`src/rtl/int_redirect_ctrl.sv`:
```
// -----------------------------------------------------------------------------
// int_redirect_ctrl
//
// Interrupt entry/return controller. It samples the external and timer
// interrupt requests, redirects fetch to the trap vector, and records the
// interrupted PC and cause. When an mret reaches Execute, it redirects fetch
// back to the saved PC. After a return, new interrupts are held off for
// HOLDOFF cycles so that the handler's caller can make forward progress.
//
// Ports
//   clk         clock; all state updates on the rising edge
//   rst         synchronous, active-low reset
//   ext_irq     external interrupt request (level)
//   timer_irq   timer interrupt request (level)
//   mie         global interrupt enable from the CSR file
//   mtvec       trap vector base; bits [1:0] are ignored
//   PCF         current fetch-stage PC
//   StallD      decode stall from the hazard unit
//   mret_E      mret instruction valid in Execute
//   Int_flush   one-cycle flush of the IF/ID register
//   PCInt       PC presented to the IF/ID register and the fetch mux
//   mepc        saved return PC
//   mcause      saved cause
//   in_handler  high while a handler is executing
// -----------------------------------------------------------------------------
module int_redirect_ctrl #(
   parameter int              XLEN      = 32,
   parameter int              HOLDOFF   = 2,             // 1..15
   parameter logic [XLEN-1:0] CAUSE_EXT = 32'h8000000B,
   parameter logic [XLEN-1:0] CAUSE_TMR = 32'h80000007
) (
   input  logic            clk,
   input  logic            rst,
   input  logic            ext_irq,
   input  logic            timer_irq,
   input  logic            mie,
   input  logic [XLEN-1:0] mtvec,
   input  logic [XLEN-1:0] PCF,
   input  logic            StallD,
   input  logic            mret_E,
   output logic            Int_flush,
   output logic [XLEN-1:0] PCInt,
   output logic [XLEN-1:0] mepc,
   output logic [XLEN-1:0] mcause,
   output logic            in_handler
);

   localparam logic [2:0] S_IDLE    = 3'd0;
   localparam logic [2:0] S_TAKE    = 3'd1;
   localparam logic [2:0] S_HANDLER = 3'd2;
   localparam logic [2:0] S_RET     = 3'd3;
   localparam logic [2:0] S_HOLD    = 3'd4;

   logic [2:0]      state;
   logic [2:0]      state_nxt;
   logic [XLEN-1:0] cause_q;    // cause chosen in IDLE, committed to mcause on TAKE exit
   logic [3:0]      hold_cnt;
   logic            take;

   // Requests are only honoured when decode can accept the flush.
   assign take = (ext_irq | timer_irq) & mie & ~StallD;

   // NOTE: every signal assigned in a combinational block gets a default
   // first, so that no path leaves it unassigned and infers a latch.
   always_comb begin
      state_nxt = state;
      case (state)
         S_IDLE:    if (take) state_nxt = S_TAKE;
         S_TAKE:    state_nxt = S_HANDLER;
         S_HANDLER: if (mret_E) state_nxt = S_RET;
         S_RET:     state_nxt = S_HOLD;
         // Exit on the count of one so HOLD lasts exactly HOLDOFF cycles.
         S_HOLD:    if (hold_cnt <= 4'd1) state_nxt = S_IDLE;
         default:   state_nxt = S_IDLE;
      endcase
   end

   // NOTE: sequential state uses non-blocking assignments so that every
   // register samples the values from before the clock edge.
   always_ff @(posedge clk) begin
      if (!rst) begin
         state      <= S_IDLE;
         cause_q    <= '0;
         hold_cnt   <= '0;
         mepc       <= '0;
         mcause     <= '0;
         in_handler <= 1'b0;
      end else begin
         state <= state_nxt;
         case (state)
            S_IDLE: begin
               // External wins when both requests are present.
               if (take) cause_q <= ext_irq ? CAUSE_EXT : CAUSE_TMR;
            end
            S_TAKE: begin
               mepc       <= PCF;
               mcause     <= cause_q;
               in_handler <= 1'b1;
            end
            S_RET: begin
               in_handler <= 1'b0;
               hold_cnt   <= 4'(HOLDOFF);
            end
            S_HOLD: begin
               hold_cnt <= hold_cnt - 4'd1;
            end
            default: ;
         endcase
      end
   end

   // Only TAKE and RET override the fetch PC; otherwise it passes through.
   always_comb begin
      Int_flush = 1'b0;
      PCInt     = PCF;
      case (state)
         S_TAKE: begin
            Int_flush = 1'b1;
            PCInt     = {mtvec[XLEN-1:2], 2'b00};
         end
         S_RET: begin
            Int_flush = 1'b1;
            PCInt     = mepc;
         end
         default: ;
      endcase
   end

endmodule

```
`config.mk`:
```
export PLATFORM = asap7
export DESIGN_NAME = int_redirect_ctrl
export DESIGN_NICKNAME = d
export VERILOG_FILES = /design/src/rtl/int_redirect_ctrl.sv
export SDC_FILE = /design/constraint.sdc
export NUM_CORES = 1
export LEC_CHECK = 0
export BUFFER_PORTS_ARGS = -buffer_cell BUFx2_ASAP7_75t_R
export CORE_MARGIN = 0.75
export CORE_UTILIZATION = 44
export CORNER = WC
export DETAILED_ROUTE_END_ITERATION = 7
export PLACE_DENSITY = 0.79
export REMOVE_ABC_BUFFERS = 1
export SETUP_SLACK_MARGIN = 40.0
export SYNTH_ARGS = -nofsm -noshare
export SYNTH_HDL_FRONTEND = slang
export SYNTH_SLANG_ARGS = --single-unit
```
`constraint.sdc`:
```
# times in ps, capacitances in fF
create_clock -name clk -period 330 [get_ports clk]
set_input_delay 66 -clock clk [delete_from_list [all_inputs] [get_ports clk]]
set_output_delay 66 -clock clk [all_outputs]
set_load 2 [all_outputs]
```
==> results of run 1 <==
[repair_timing]
action,CTS,global route
pin swaps,6,6
gates resized for setup,105,23
endpoints found under the setup margin,116,116
gates cloned,6,4
setup buffers,19,22
[sequential cells by signal, indices dropped and copies added (netlist names)]
name	flops
cause_q	3
hold_cnt	4
in_handler	1
mcause	3
mepc	32
state	3
[synth_stat cells (all sizes together)]
| library cell | number | area, um^2 |
|---|---|---|
| DFFHQN | 46 | 13.4 |
| XOR2 | 1 | 0.160 |
| AND3 | 8 | 0.700 |
| BUF | 93 | 9.43 |
| AO33 | 1 | 0.146 |
| OR3 | 5 | 0.452 |
| INV | 47 | 2.16 |
| OA211 | 70 | 8.16 |
| OR2 | 31 | 2.71 |
| TIELO | 1 | 0.0437 |
| AND2 | 2 | 0.175 |
| AND4 | 3 | 0.306 |
| AOI211 | 1 | 0.175 |
| OA21 | 3 | 0.306 |
| AOI21 | 2 | 0.233 |
| NOR2 | 1 | 0.0875 |
| AO21 | 32 | 2.80 |
| NAND2 | 40 | 3.56 |
[worst paths after layout]
path              cells past startpoint    endpoint  slack (ps)  startpoint
setup / recovery                      6   PCInt[11]        -147    state[1]
hold / removal                        3  cause_q[3]          11     ext_irq
setup reg to reg                      8   mcause[2]         -94    state[1]
hold reg to reg                       2  cause_q[1]         101  cause_q[1]
[tightest hold or removal path: cells and delay by family]
family | cells | cell delay [ps]
AO/OA/AOI/OAI | 1 | 14
buffers and inverters | 1 | 25
AND/OR/NAND/NOR | 1 | 18
[per-stage QoR]
| stage | hold WS [ps] | cell area [um^2] | setup TNS [ps] |
|---|---|---|---|
| final | 10.8 | 59.0 | -7364 |
| after CTS | 7.71 | 56.2 | -6467 |
| after global placement | 101 | 51.3 | -3029 |
| after floorplan | 69.9 | 36.7 | -9657 |
| after detailed placement | 102 | 51.3 | -3041 |
| after global routing | 6.46 | 59.0 | -8446 |
[routing by layer]
metal | vias up | global-route usage (%)
M7 | - | 0
M6 | 0 | 0
M5 | 0 | 3.07
M4 | 99 | 3.67
M3 | 323 | 18.3
M2 | 1960 | 18.8
M1 | 1500 | -
[final cells by class]
type                       count  area share (%)
clock buffer                   7           0.865
clock inverter                 1           0.124
inverter                      47            3.81
multi-input combinational    200            34.2
sequential                    46            22.7
tap                           74            3.66
tie                           27            2.00
timing repair buffer         213            32.6
[power by group through the flow]
stage,Sequential (mW),Combinational [mW],Clock [mW]
5_1_grt,0.212,0.473,0.0627
4_1_cts,0.210,0.415,0.0590
3_3_place_gp,0.216,0.344,0
3_5_place_dp,0.216,0.348,0
2_1_floorplan,0.217,0.221,0
6_report,0.210,0.453,0.0576
[cell families after synthesis]
kind of cell / Yosys count / share of synthesized area, %
other cells: 1 / 0.0972
xor+xnor: 1 / 0.356
flops: 46 / 29.8
buf+inv: 140 / 25.7
simple gates: 90 / 17.7
compound gates: 109 / 26.3
==> metrics.md, run 1 <==
| Metric | Value |
|---|---|
| Status | `complete, but fails checks` |
| Failing checks | `negative setup slack` |
| Via density | `approximately 6.3` |
| Critical Path Source Type | `flop` |
| Seq cells post-synth | `46` |
| Sequential share of power | `between 20% and 30%` |
| DRT Wirelength | `about 1.1 mm` |
| Syn-to-layout area delta | `31.0%` |
| Clock sink count | `46` |
| Initial Utilization | `between 40% and 50%` |
| Worst path arrival time | `between 400 and 500 ps` |
| Die footprint | `135 um^2` |
| Routed length on M2 | `roughly 370 um` |
| Wire length on M4 | `123 um` |
| Largest stage delay, worst path | `around 110 ps` |
| P_leak | `just over 900 nW` |
| NumNets Final | `around 610` |
| Vias in the first global route | `between 3000 and 4000` |
| Worst path cell trace | `INVx5 > BUFx12f > NAND2x1 > OA211x2 > AO21x1 > BUFx3` |
| H-Tree Depth | `2` |
| Required time of the critical path | `roughly 260 ps` |
| Die Y | `between 10 and 15 um` |
| PD cells | `12200 nW/um^2` |
| Design Power | `about 0.72 mW` |
| Row cnt | `37` |
| DRT iter0 DRCs | `roughly 110` |
| First-pass GRT wire length | `1.63 mm` |
| Mapped Cells | `between 300 and 400` |
| Sw frac | `35.5%` |
| Number of CTS-inserted buffers | `5` |
| VDD IR-drop max | `~4700 uV` |
| Drt drc | `0` |
| Final min period | `between 400 and 500 ps` |
| Normalized max-slew margin | `77.9%` |
| Crit path capture type | `output pin` |
| Slowest-stage cell, CP | `DFFHQNx1` |
| Top layer in use | `M5` |
| Gpl congestion | `between 0.5 and 0.6` |
| Distinct cells, synth | `24` |
| Clock Path Buffers | `2` |
| P_sw | `0.256 mW` |
| Final setup violation count | `roughly 70` |
| WL M3 | `519 um` |
| Placed cell count | `around 560` |
| # Max-Cap Violations | `0` |
| Yosys warnings | `1` |
| Reg area | `roughly 13 um^2` |
| IO Count | `between 150 and 200` |
| Int Pwr | `~0.46 mW` |
| Die Wd | `11.6 um` |
| Pin count of the biggest net entering global routing | `25` |
| Crit Path Category | `flop to output pin` |
| Fin. Hold Viols | `0` |
| Most common cell after layout, fill and taps aside | `BUFx2` |
| Worst skew pair latency | `between 80 and 90 ps` |
| Avg Cell Area, Syn | `0.116 um^2` |
| Hold WC Path Type | `input pin to flop` |
| Crit path max fanout | `12` |
| GR Util All Layers | `8.98%` |
| Final Util | `about three fifths` |
| Final Instance Count excl. Fillers | `615` |
| Worst-path clk slew | `61 ps` |
| Mapped Area | `45.0 um^2` |
| RSZ-0062 raised after global routing | `yes` |
| PortBufs | `~140` |
| Multi-input combinational cell area | `around 20 um^2` |
| Sequential element share of the synthesized area | `between 20% and 30%` |
| Max-slew violation count | `0` |
| # diodes | `0` |
| Setup WS post-layout | `-147 ps` |
| Pre-CTS WS | `-50.9 ps` |
| Worst slew pin tran | `a little over 70 ps` |
| Post-DP HPWL | `approximately 740 um` |
| Crit path max-delay family | `flip-flops` |
| Post-route clock period utilization | `145%` |
| Initial DRT Pass Iterations | `4` |
| Vias | `between 3000 and 4000` |
| Most frequent cells in the layout | `BUFx2 (123), OA211x2 (70), BUFx3 (67), DFFHQNx1 (46), INVx1 (40)` |
| Drt wl/cell | `~1.7 um` |
| Worst Skew | `8.60 ps` |
| Root Driver | `BUFx2` |
| Share of cells above drive strength 1 | `between 60% and 70%` |
| Area of the core | `~100 um^2` |
| Hold-fix buffers, CTS | `0` |
| GR Overflow Total | `0` |
| Gate power share | `a little over three fifths` |
| Clock network fraction of total power | `8.0%` |
| Antenna-violating nets left | `0` |
| Max Freq | `between 2000 and 2500 MHz` |
| Fill cell count | `between 500 and 600` |
| CTS tree | `done` |
| Buf/Inv on CP | `3` |
Note: power is estimated with default switching activity, not from simulation.
==> inputs of run 2 (changes only) <==
Settings changed: CAP_MARGIN set to 20, CORE_UTILIZATION 44 to 50, PLACE_DENSITY 0.79 to 0.85.
Clock period 330 ps to 550 ps, I/O delays scaled along.
==> run 2 against run 1 <==
  * The run now ends clean
  * Combinational power is 56% lower
  * Final cell count shrank 12%
  * Sequential power is 40% lower
  * Clock-buffer cell count fell by 1
  * Sequential share of layout area grew 3.8 points
  * Via count shrank 8.8%
  * Setup slack improved by 180 ps
  * Hold slack improved by 46 ps
  * Routed wire length is 10% lower
  * Non-clock buffer count decreased by 66
  * Highest routed layer unchanged
==> metrics.md, run 2 (synthesized netlist as in run 1, its figures left out) <==
| Metric | Value |
|---|---|
| Final Util | `58.3% (was 58.5%)` |
| Clock Path Buffers | `2 (unchanged)` |
| Die Wd | `11.0 um (was 11.6 um)` |
| Drt drc | `0 (unchanged)` |
| Biggest register | `mepc (unchanged)` |
| Hold-fix buffers, CTS | `0 (unchanged)` |
| PD cells | `7190 nW/um^2 (was 12200 nW/um^2)` |
| Setup WS post-layout | `31.9 ps (was -147 ps)` |
| Routed length on M2 | `337 um (was 368 um)` |
| Wire length on M4 | `125 um (was 123 um)` |
| Die Y | `11.0 um (was 11.6 um)` |
| Max-slew violation count | `0 (unchanged)` |
| Crit path capture type | `output pin (unchanged)` |
| Post-route clock period utilization | `94.2%` |
| Vias | `3540 (was 3882)` |
| Gate power share | `55.3% (was 62.9%)` |
| Most common cell after layout, fill and taps aside | `BUFx2 (unchanged)` |
| Worst slew pin tran | `216 ps (was 70.9 ps)` |
| Most frequent cells in the layout | `BUFx2 (150), OA211x2 (70), DFFHQNx1 (46), INVx1 (43), NAND2x1 (39) (was BUFx2 (123), OA211x2 (70), BUFx3 (67), DFFHQNx1 (46), INVx1 (40))` |
| Fin. Hold Viols | `0 (unchanged)` |
| Regs by FF count | `mepc x32, hold_cnt x4 (unchanged)` |
| GR Overflow Total | `0 (unchanged)` |
| IO Count | `169 (unchanged)` |
| H-Tree Depth | `2 (unchanged)` |
| Final Instance Count excl. Fillers | `544 (was 615)` |
| Via density | `6.51 (was 6.31)` |
| Initial DRT Pass Iterations | `4 (unchanged)` |
| Sequential share of power | `34.6% (was 29.1%)` |
| Register-to-register setup slack | `101 ps (was -94 ps)` |
| WHS | `57.2 ps (was 10.8 ps)` |
| Placed cell areas | `49.4 um^2 (was 51.3 um^2)` |
| First-pass GRT wire length | `1.52 mm (was 1.63 mm)` |
| Worst path arrival time | `408 ps (was 411 ps)` |
| # Max-Cap Violations | `0 (unchanged)` |
| Drt wl/cell | `1.77 um (was 1.74 um)` |
| Largest register FFs | `32 (unchanged)` |
| Pin count of the biggest net entering global routing | `40 (was 25)` |
| CTS tree | `done (unchanged)` |
| Worst-path clk slew | `71 ps (was 61 ps)` |
| Pre-CTS WS | `82.4 ps (was -50.9 ps)` |
| Required time of the critical path | `440 ps (was 264 ps)` |
| Area of the core | `86.8 um^2 (was 101 um^2)` |
| Antenna-violating nets left | `0 (unchanged)` |
| Syn-to-layout area delta | `12.3% (was 31.0%)` |
| Status | `finished, final reports clean (was complete, but fails checks)` |
| Post-DP HPWL | `685 um (was 744 um)` |
| NumNets Final | `546 (was 611)` |
| Final TNS setup | `0 ps (was -7364 ps)` |
| Vias in the first global route | `3548 (was 3768)` |
| Normalized max-slew margin | `32.4% (was 77.9%)` |
| Final min period | `~520 ps` |
| Post-Layout Inst Area | `50.5 um^2 (was 59.0 um^2)` |
| Placed cell count | `534 (was 556)` |
| Worst Skew | `12.1 ps (was 8.60 ps)` |
| Design Power | `0.363 mW (was 0.721 mW)` |
| RSZ-0062 raised after global routing | `yes (unchanged)` |
| Worst skew pair latency | `87 ps (was 82 ps)` |
| Critical Path Source Type | `flop (unchanged)` |
| Crit path max fanout | `32 (was 12)` |
| Int Pwr | `0.222 mW (was 0.464 mW)` |
| Sw frac | `38.8% (was 35.5%)` |
| # diodes | `0 (unchanged)` |
| GR Util All Layers | `9.42% (was 8.98%)` |
| Clock sink count | `46 (unchanged)` |
| Initial Utilization | `51.9% (was 44.6%)` |
| Gpl congestion | `0.562 (was 0.522)` |
| Clock network fraction of total power | `10.0% (was 8.0%)` |
| Hold WC Path Type | `input pin to flop (unchanged)` |
| Root Driver | `BUFx2 (unchanged)` |
| Max Freq | `between 1500 and 2000 MHz` |
| PortBufs | `139 (unchanged)` |
| P_leak | `648 nW (was 912 nW)` |
| P_sw | `0.141 mW (was 0.256 mW)` |
| Crit Path Category | `flop to output pin (unchanged)` |
| Final setup violation count | `0 (was 71)` |
| Die footprint | `121 um^2 (was 135 um^2)` |
| Row cnt | `34 (was 37)` |
| DRT Wirelength | `961 um (was 1.07 mm)` |
| Share of cells above drive strength 1 | `56.7% (was 63.4%)` |
| DRT iter0 DRCs | `86 (was 108)` |
| Number of CTS-inserted buffers | `5 (unchanged)` |
| VDD IR-drop max | `1840 uV (was 4650 uV)` |
| WL M3 | `430 um (was 519 um)` |
-- run 2: changes by cell type in the layout (fill, tap and decap cells not counted), moves of 2 or more --
cell	delta
AND3x1	+2
AND4x1	+2
AND4x2	-2
BUFx12f	-5
BUFx2	+27
BUFx3	-67
BUFx6f	-22
INVx1	+3
INVx2	-2
-- run 2: final timing paths --
| check | start | end | cells past startpoint |
|---|---|---|---|
| worst max register to register | state[1] | mepc[10] | 5 |
| worst max-delay path | state[1] | PCInt[9] | 6 |
| worst min-delay path | ext_irq | cause_q[3] | 3 |
| worst min register to register | cause_q[1] | cause_q[1] | 2 |
-- run 2: repair_timing --
action | 4_1_cts | 5_1_grt
gates cloned | 1 | 0
endpoints found under the setup margin | 32 | 32
setup buffers | 1 | 0
pin swaps | 0 | 0
resized for setup | 11 | 0
-- run 2: metal layers --
metal	up-vias	GRT usage (%)	part of all wire (%)
M6	0	0	0
M2	1792	18.1	35
M1	1370	-	-
M3	283	18.9	45
M7	-	0	0
M4	95	5.06	13
M5	0	4.02	7.0
-- run 2: power by group through the flow --
| stage | combinational, mW | clock (mW) | sequential (mW) |
|---|---|---|---|
| 3_3_place_gp | 0.195 | 0 | 0.130 |
| 6_report | 0.201 | 0.0365 | 0.126 |
| 2_1_floorplan | 0.133 | 0 | 0.130 |
| 3_5_place_dp | 0.197 | 0 | 0.130 |
| 4_1_cts | 0.202 | 0.0374 | 0.126 |
| 5_1_grt | 0.211 | 0.0396 | 0.127 |
-- run 2: final cells by class --
type / count / area, um^2
Clock buffer: 6 / 0.481
Clock inverter: 2 / 0.146
Fill cell: 503 / 36.2
Inverter: 47 / 2.46
Multi-Input combinational cell: 200 / 20.0
Sequential cell: 46 / 13.4
Tap cell: 68 / 1.98
Tie cell: 27 / 1.18
Timing Repair Buffer: 147 / 10.8
Timing Repair inverter: 1 / 0.0875
-- run 2: critical path, stage by stage (launching register included) --
cell and delay, ps:
DFFHQNx1 95, BUFx6f 40, CKINVDCx10 34, NAND2x1 21, OA211x2 57, AO21x1 34, BUFx2 34
==> inputs of run 3 (changes only) <==
Settings changed: CORE_UTILIZATION 50 to 49, PLACE_DENSITY 0.85 to 0.83.
Clock period 550 ps to 530 ps, I/O delays scaled along.
==> run 3 against run 2 <==
  * Final cell count grew 0.18%
  * Critical path type unchanged
  * Sequential power grew 3%
  * Clock skew shrank 3.7 ps
  * Via count shrank 0.96%
  * Critical endpoint is now PCInt[22]
  * Final area grew 0.81%
  * Clock-buffer cell count grew 1
==> metrics.md, run 3 (synthesized netlist as in run 1, its figures left out) <==
| Metric | Value |
|---|---|
| Pin count of the biggest net entering global routing | `40 (unchanged)` |
| Drt wl/cell | `1.74 um (was 1.77 um)` |
| Share of cells above drive strength 1 | `56.6% (was 56.7%)` |
| Crit path max fanout | `32 (unchanged)` |
| Largest register FFs | `32 (unchanged)` |
| Clock Path Buffers | `2 (unchanged)` |
| Final min period | `just over 500 ps` |
| Final setup violation count | `0 (unchanged)` |
| Die Wd | `11.1 um (was 11.0 um)` |
| Die Y | `11.1 um (was 11.0 um)` |
| Worst slew pin tran | `217 ps (was 216 ps)` |
| Max-slew violation count | `0 (unchanged)` |
| First-pass GRT wire length | `1.50 mm (was 1.52 mm)` |
| Crit Reg-Reg Endpoint | `mepc[11] (was mepc[10])` |
| Worst path arrival time | `402 ps (was 408 ps)` |
| Area of the core | `90.3 um^2 (was 86.8 um^2)` |
| WHS Endpoint | `cause_q[3] (unchanged)` |
| GR Util All Layers | `9.21% (was 9.42%)` |
| Initial Utilization | `49.8% (was 51.9%)` |
| Gpl congestion | `0.525 (was 0.562)` |
| PD cells | `7440 nW/um^2 (was 7190 nW/um^2)` |
| DRT Wirelength | `948 um (was 961 um)` |
| Root Driver | `BUFx2 (unchanged)` |
| Clock sink count | `46 (unchanged)` |
| RSZ-0062 raised after global routing | `yes (unchanged)` |
| Hold-fix buffers, CTS | `0 (unchanged)` |
| Worst Skew | `8.40 ps (was 12.1 ps)` |
| Die footprint | `123 um^2 (was 121 um^2)` |
| Post-Layout Inst Area | `51.0 um^2 (was 50.5 um^2)` |
| Row cnt | `35 (was 34)` |
| Critical Path Source Type | `flop (unchanged)` |
| Number of CTS-inserted buffers | `5 (unchanged)` |
| Fin. Hold Viols | `0 (unchanged)` |
| DRT iter0 DRCs | `39 (was 86)` |
| Post-DP HPWL | `680 um (was 685 um)` |
| P_leak | `662 nW (was 648 nW)` |
| Final Util | `56.4% (was 58.3%)` |
| Normalized max-slew margin | `32.3% (was 32.4%)` |
| Register-to-register setup slack | `90 ps (was 101 ps)` |
| Post-route clock period utilization | `between 90% and 100%` |
| Biggest register | `mepc (unchanged)` |
| Worst skew pair latency | `81 ps (was 87 ps)` |
| CTS tree | `done (unchanged)` |
| NumNets Final | `546 (unchanged)` |
| Syn-to-layout area delta | `13.2% (was 12.3%)` |
| Antenna-violating nets left | `0 (unchanged)` |
| Via density | `6.43 (was 6.51)` |
| Most common cell after layout, fill and taps aside | `BUFx2 (unchanged)` |
| Regs by FF count | `mepc x32, hold_cnt x4 (unchanged)` |
| Vias in the first global route | `3501 (was 3548)` |
| VDD IR-drop max | `1970 uV (was 1840 uV)` |
| Status | `finished, final reports clean (unchanged)` |
| Placed cell areas | `49.5 um^2 (was 49.4 um^2)` |
| IO Count | `169 (unchanged)` |
| Crit path capture type | `output pin (unchanged)` |
| Worst-path clk slew | `61 ps (was 71 ps)` |
| Hold depth | `3 (unchanged)` |
| Most frequent cells in the layout | `BUFx2 (122), OA211x2 (70), DFFHQNx1 (46), INVx1 (43), NAND2x1 (39) (was BUFx2 (150), OA211x2 (70), DFFHQNx1 (46), INVx1 (43), NAND2x1 (39))` |
| FF-to-FF path depth | `5 (unchanged)` |
| PortBufs | `139 (unchanged)` |
| GR Overflow Total | `0 (unchanged)` |
| Vias | `3506 (was 3540)` |
| Required time of the critical path | `424 ps (was 440 ps)` |
| Hold WC Path Type | `input pin to flop (unchanged)` |
| Crit Path Category | `flop to output pin (unchanged)` |
| Hold path startpoint | `ext_irq (unchanged)` |
| Drt drc | `0 (unchanged)` |
| # diodes | `0 (unchanged)` |
| Worst R2R Start | `state[1] (unchanged)` |
| # Max-Cap Violations | `0 (unchanged)` |
| Max Freq | `a little under 2000 MHz` |
| Design Power | `0.379 mW (was 0.363 mW)` |
| Initial DRT Pass Iterations | `3 (was 4)` |
| H-Tree Depth | `2 (unchanged)` |
[run 3: cell types whose count changed in the layout (fill, tap and decap cells not counted)]
cell,previous run,this run
BUFx3,0,29
BUFx2,150,122
CKINVDCx8,0,1
CKINVDCx10,1,0
BUFx4f,1,0
INVx3,2,0
BUFx6f,1,2
[run 3: cell type report]
type	count	area [um^2]
Inverter	47	2.43
Timing Repair inverter	1	0.0875
Tie cell	27	1.18
Timing Repair Buffer	147	11.3
Clock buffer	7	0.510
Tap cell	70	2.04
Fill cell	500	39.4
Sequential cell	46	13.4
Multi-Input combinational cell	200	20.0
[run 3: metal layers]
| metal | wire length [um] | global-route usage, % | up-vias |
|---|---|---|---|
| M6 | 0 | 0 | 0 |
| M5 | 73 | 4.20 | 0 |
| M7 | 0 | 0 | - |
| M3 | 449 | 18.6 | 276 |
| M1 | - | - | 1369 |
| M2 | 318 | 18.8 | 1755 |
| M4 | 107 | 3.35 | 106 |
[run 3: worst max-delay path by stage]
stage	startpoint	endpoint
2_1_floorplan	state[0]	PCInt[10]
3_3_place_gp	state[1]	mepc[18]
3_5_place_dp	state[1]	mepc[4]
4_1_cts	state[0]	PCInt[22]
5_1_grt	state[0]	PCInt[22]
6_report	state[1]	PCInt[22]
[run 3: where the power goes]
group / leakage [nW] / switching (mW) / internal, mW
clock network: 6.60 / 0.0237 / 0.0104
logic: 533 / 0.107 / 0.107
registers: 122 / 0.0127 / 0.117
total: 662 / 0.144 / 0.235
[run 3: through the flow]
stage               instances  setup slack (ps)  setup TNS (ps)  hold slack [ps]
global placement          536              65.9               0              102
global route              545             0.931               0             55.3
floorplan                 320             -7.10            -213             98.8
CTS                       545              18.5               0             57.2
detailed placement        536              65.3               0              101
finish                    545              22.5               0             60.7
[run 3: repair_timing]
| item | in CTS | in global routing |
|---|---|---|
| cloned | 1 | 0 |
| endpoints found under the setup margin | 32 | 32 |
| setup buffers | 1 | 0 |
| gates resized for setup | 9 | 29 |
| pin swaps | 0 | 0 |
[run 3: worst max-delay path: stages (launching register included)]
cell and delay, ps:
DFFHQNx1 92, BUFx6f 39, CKINVDCx8 38, NAND2x1 20
OA211x2 57, AO21x1 35, BUFx2 36
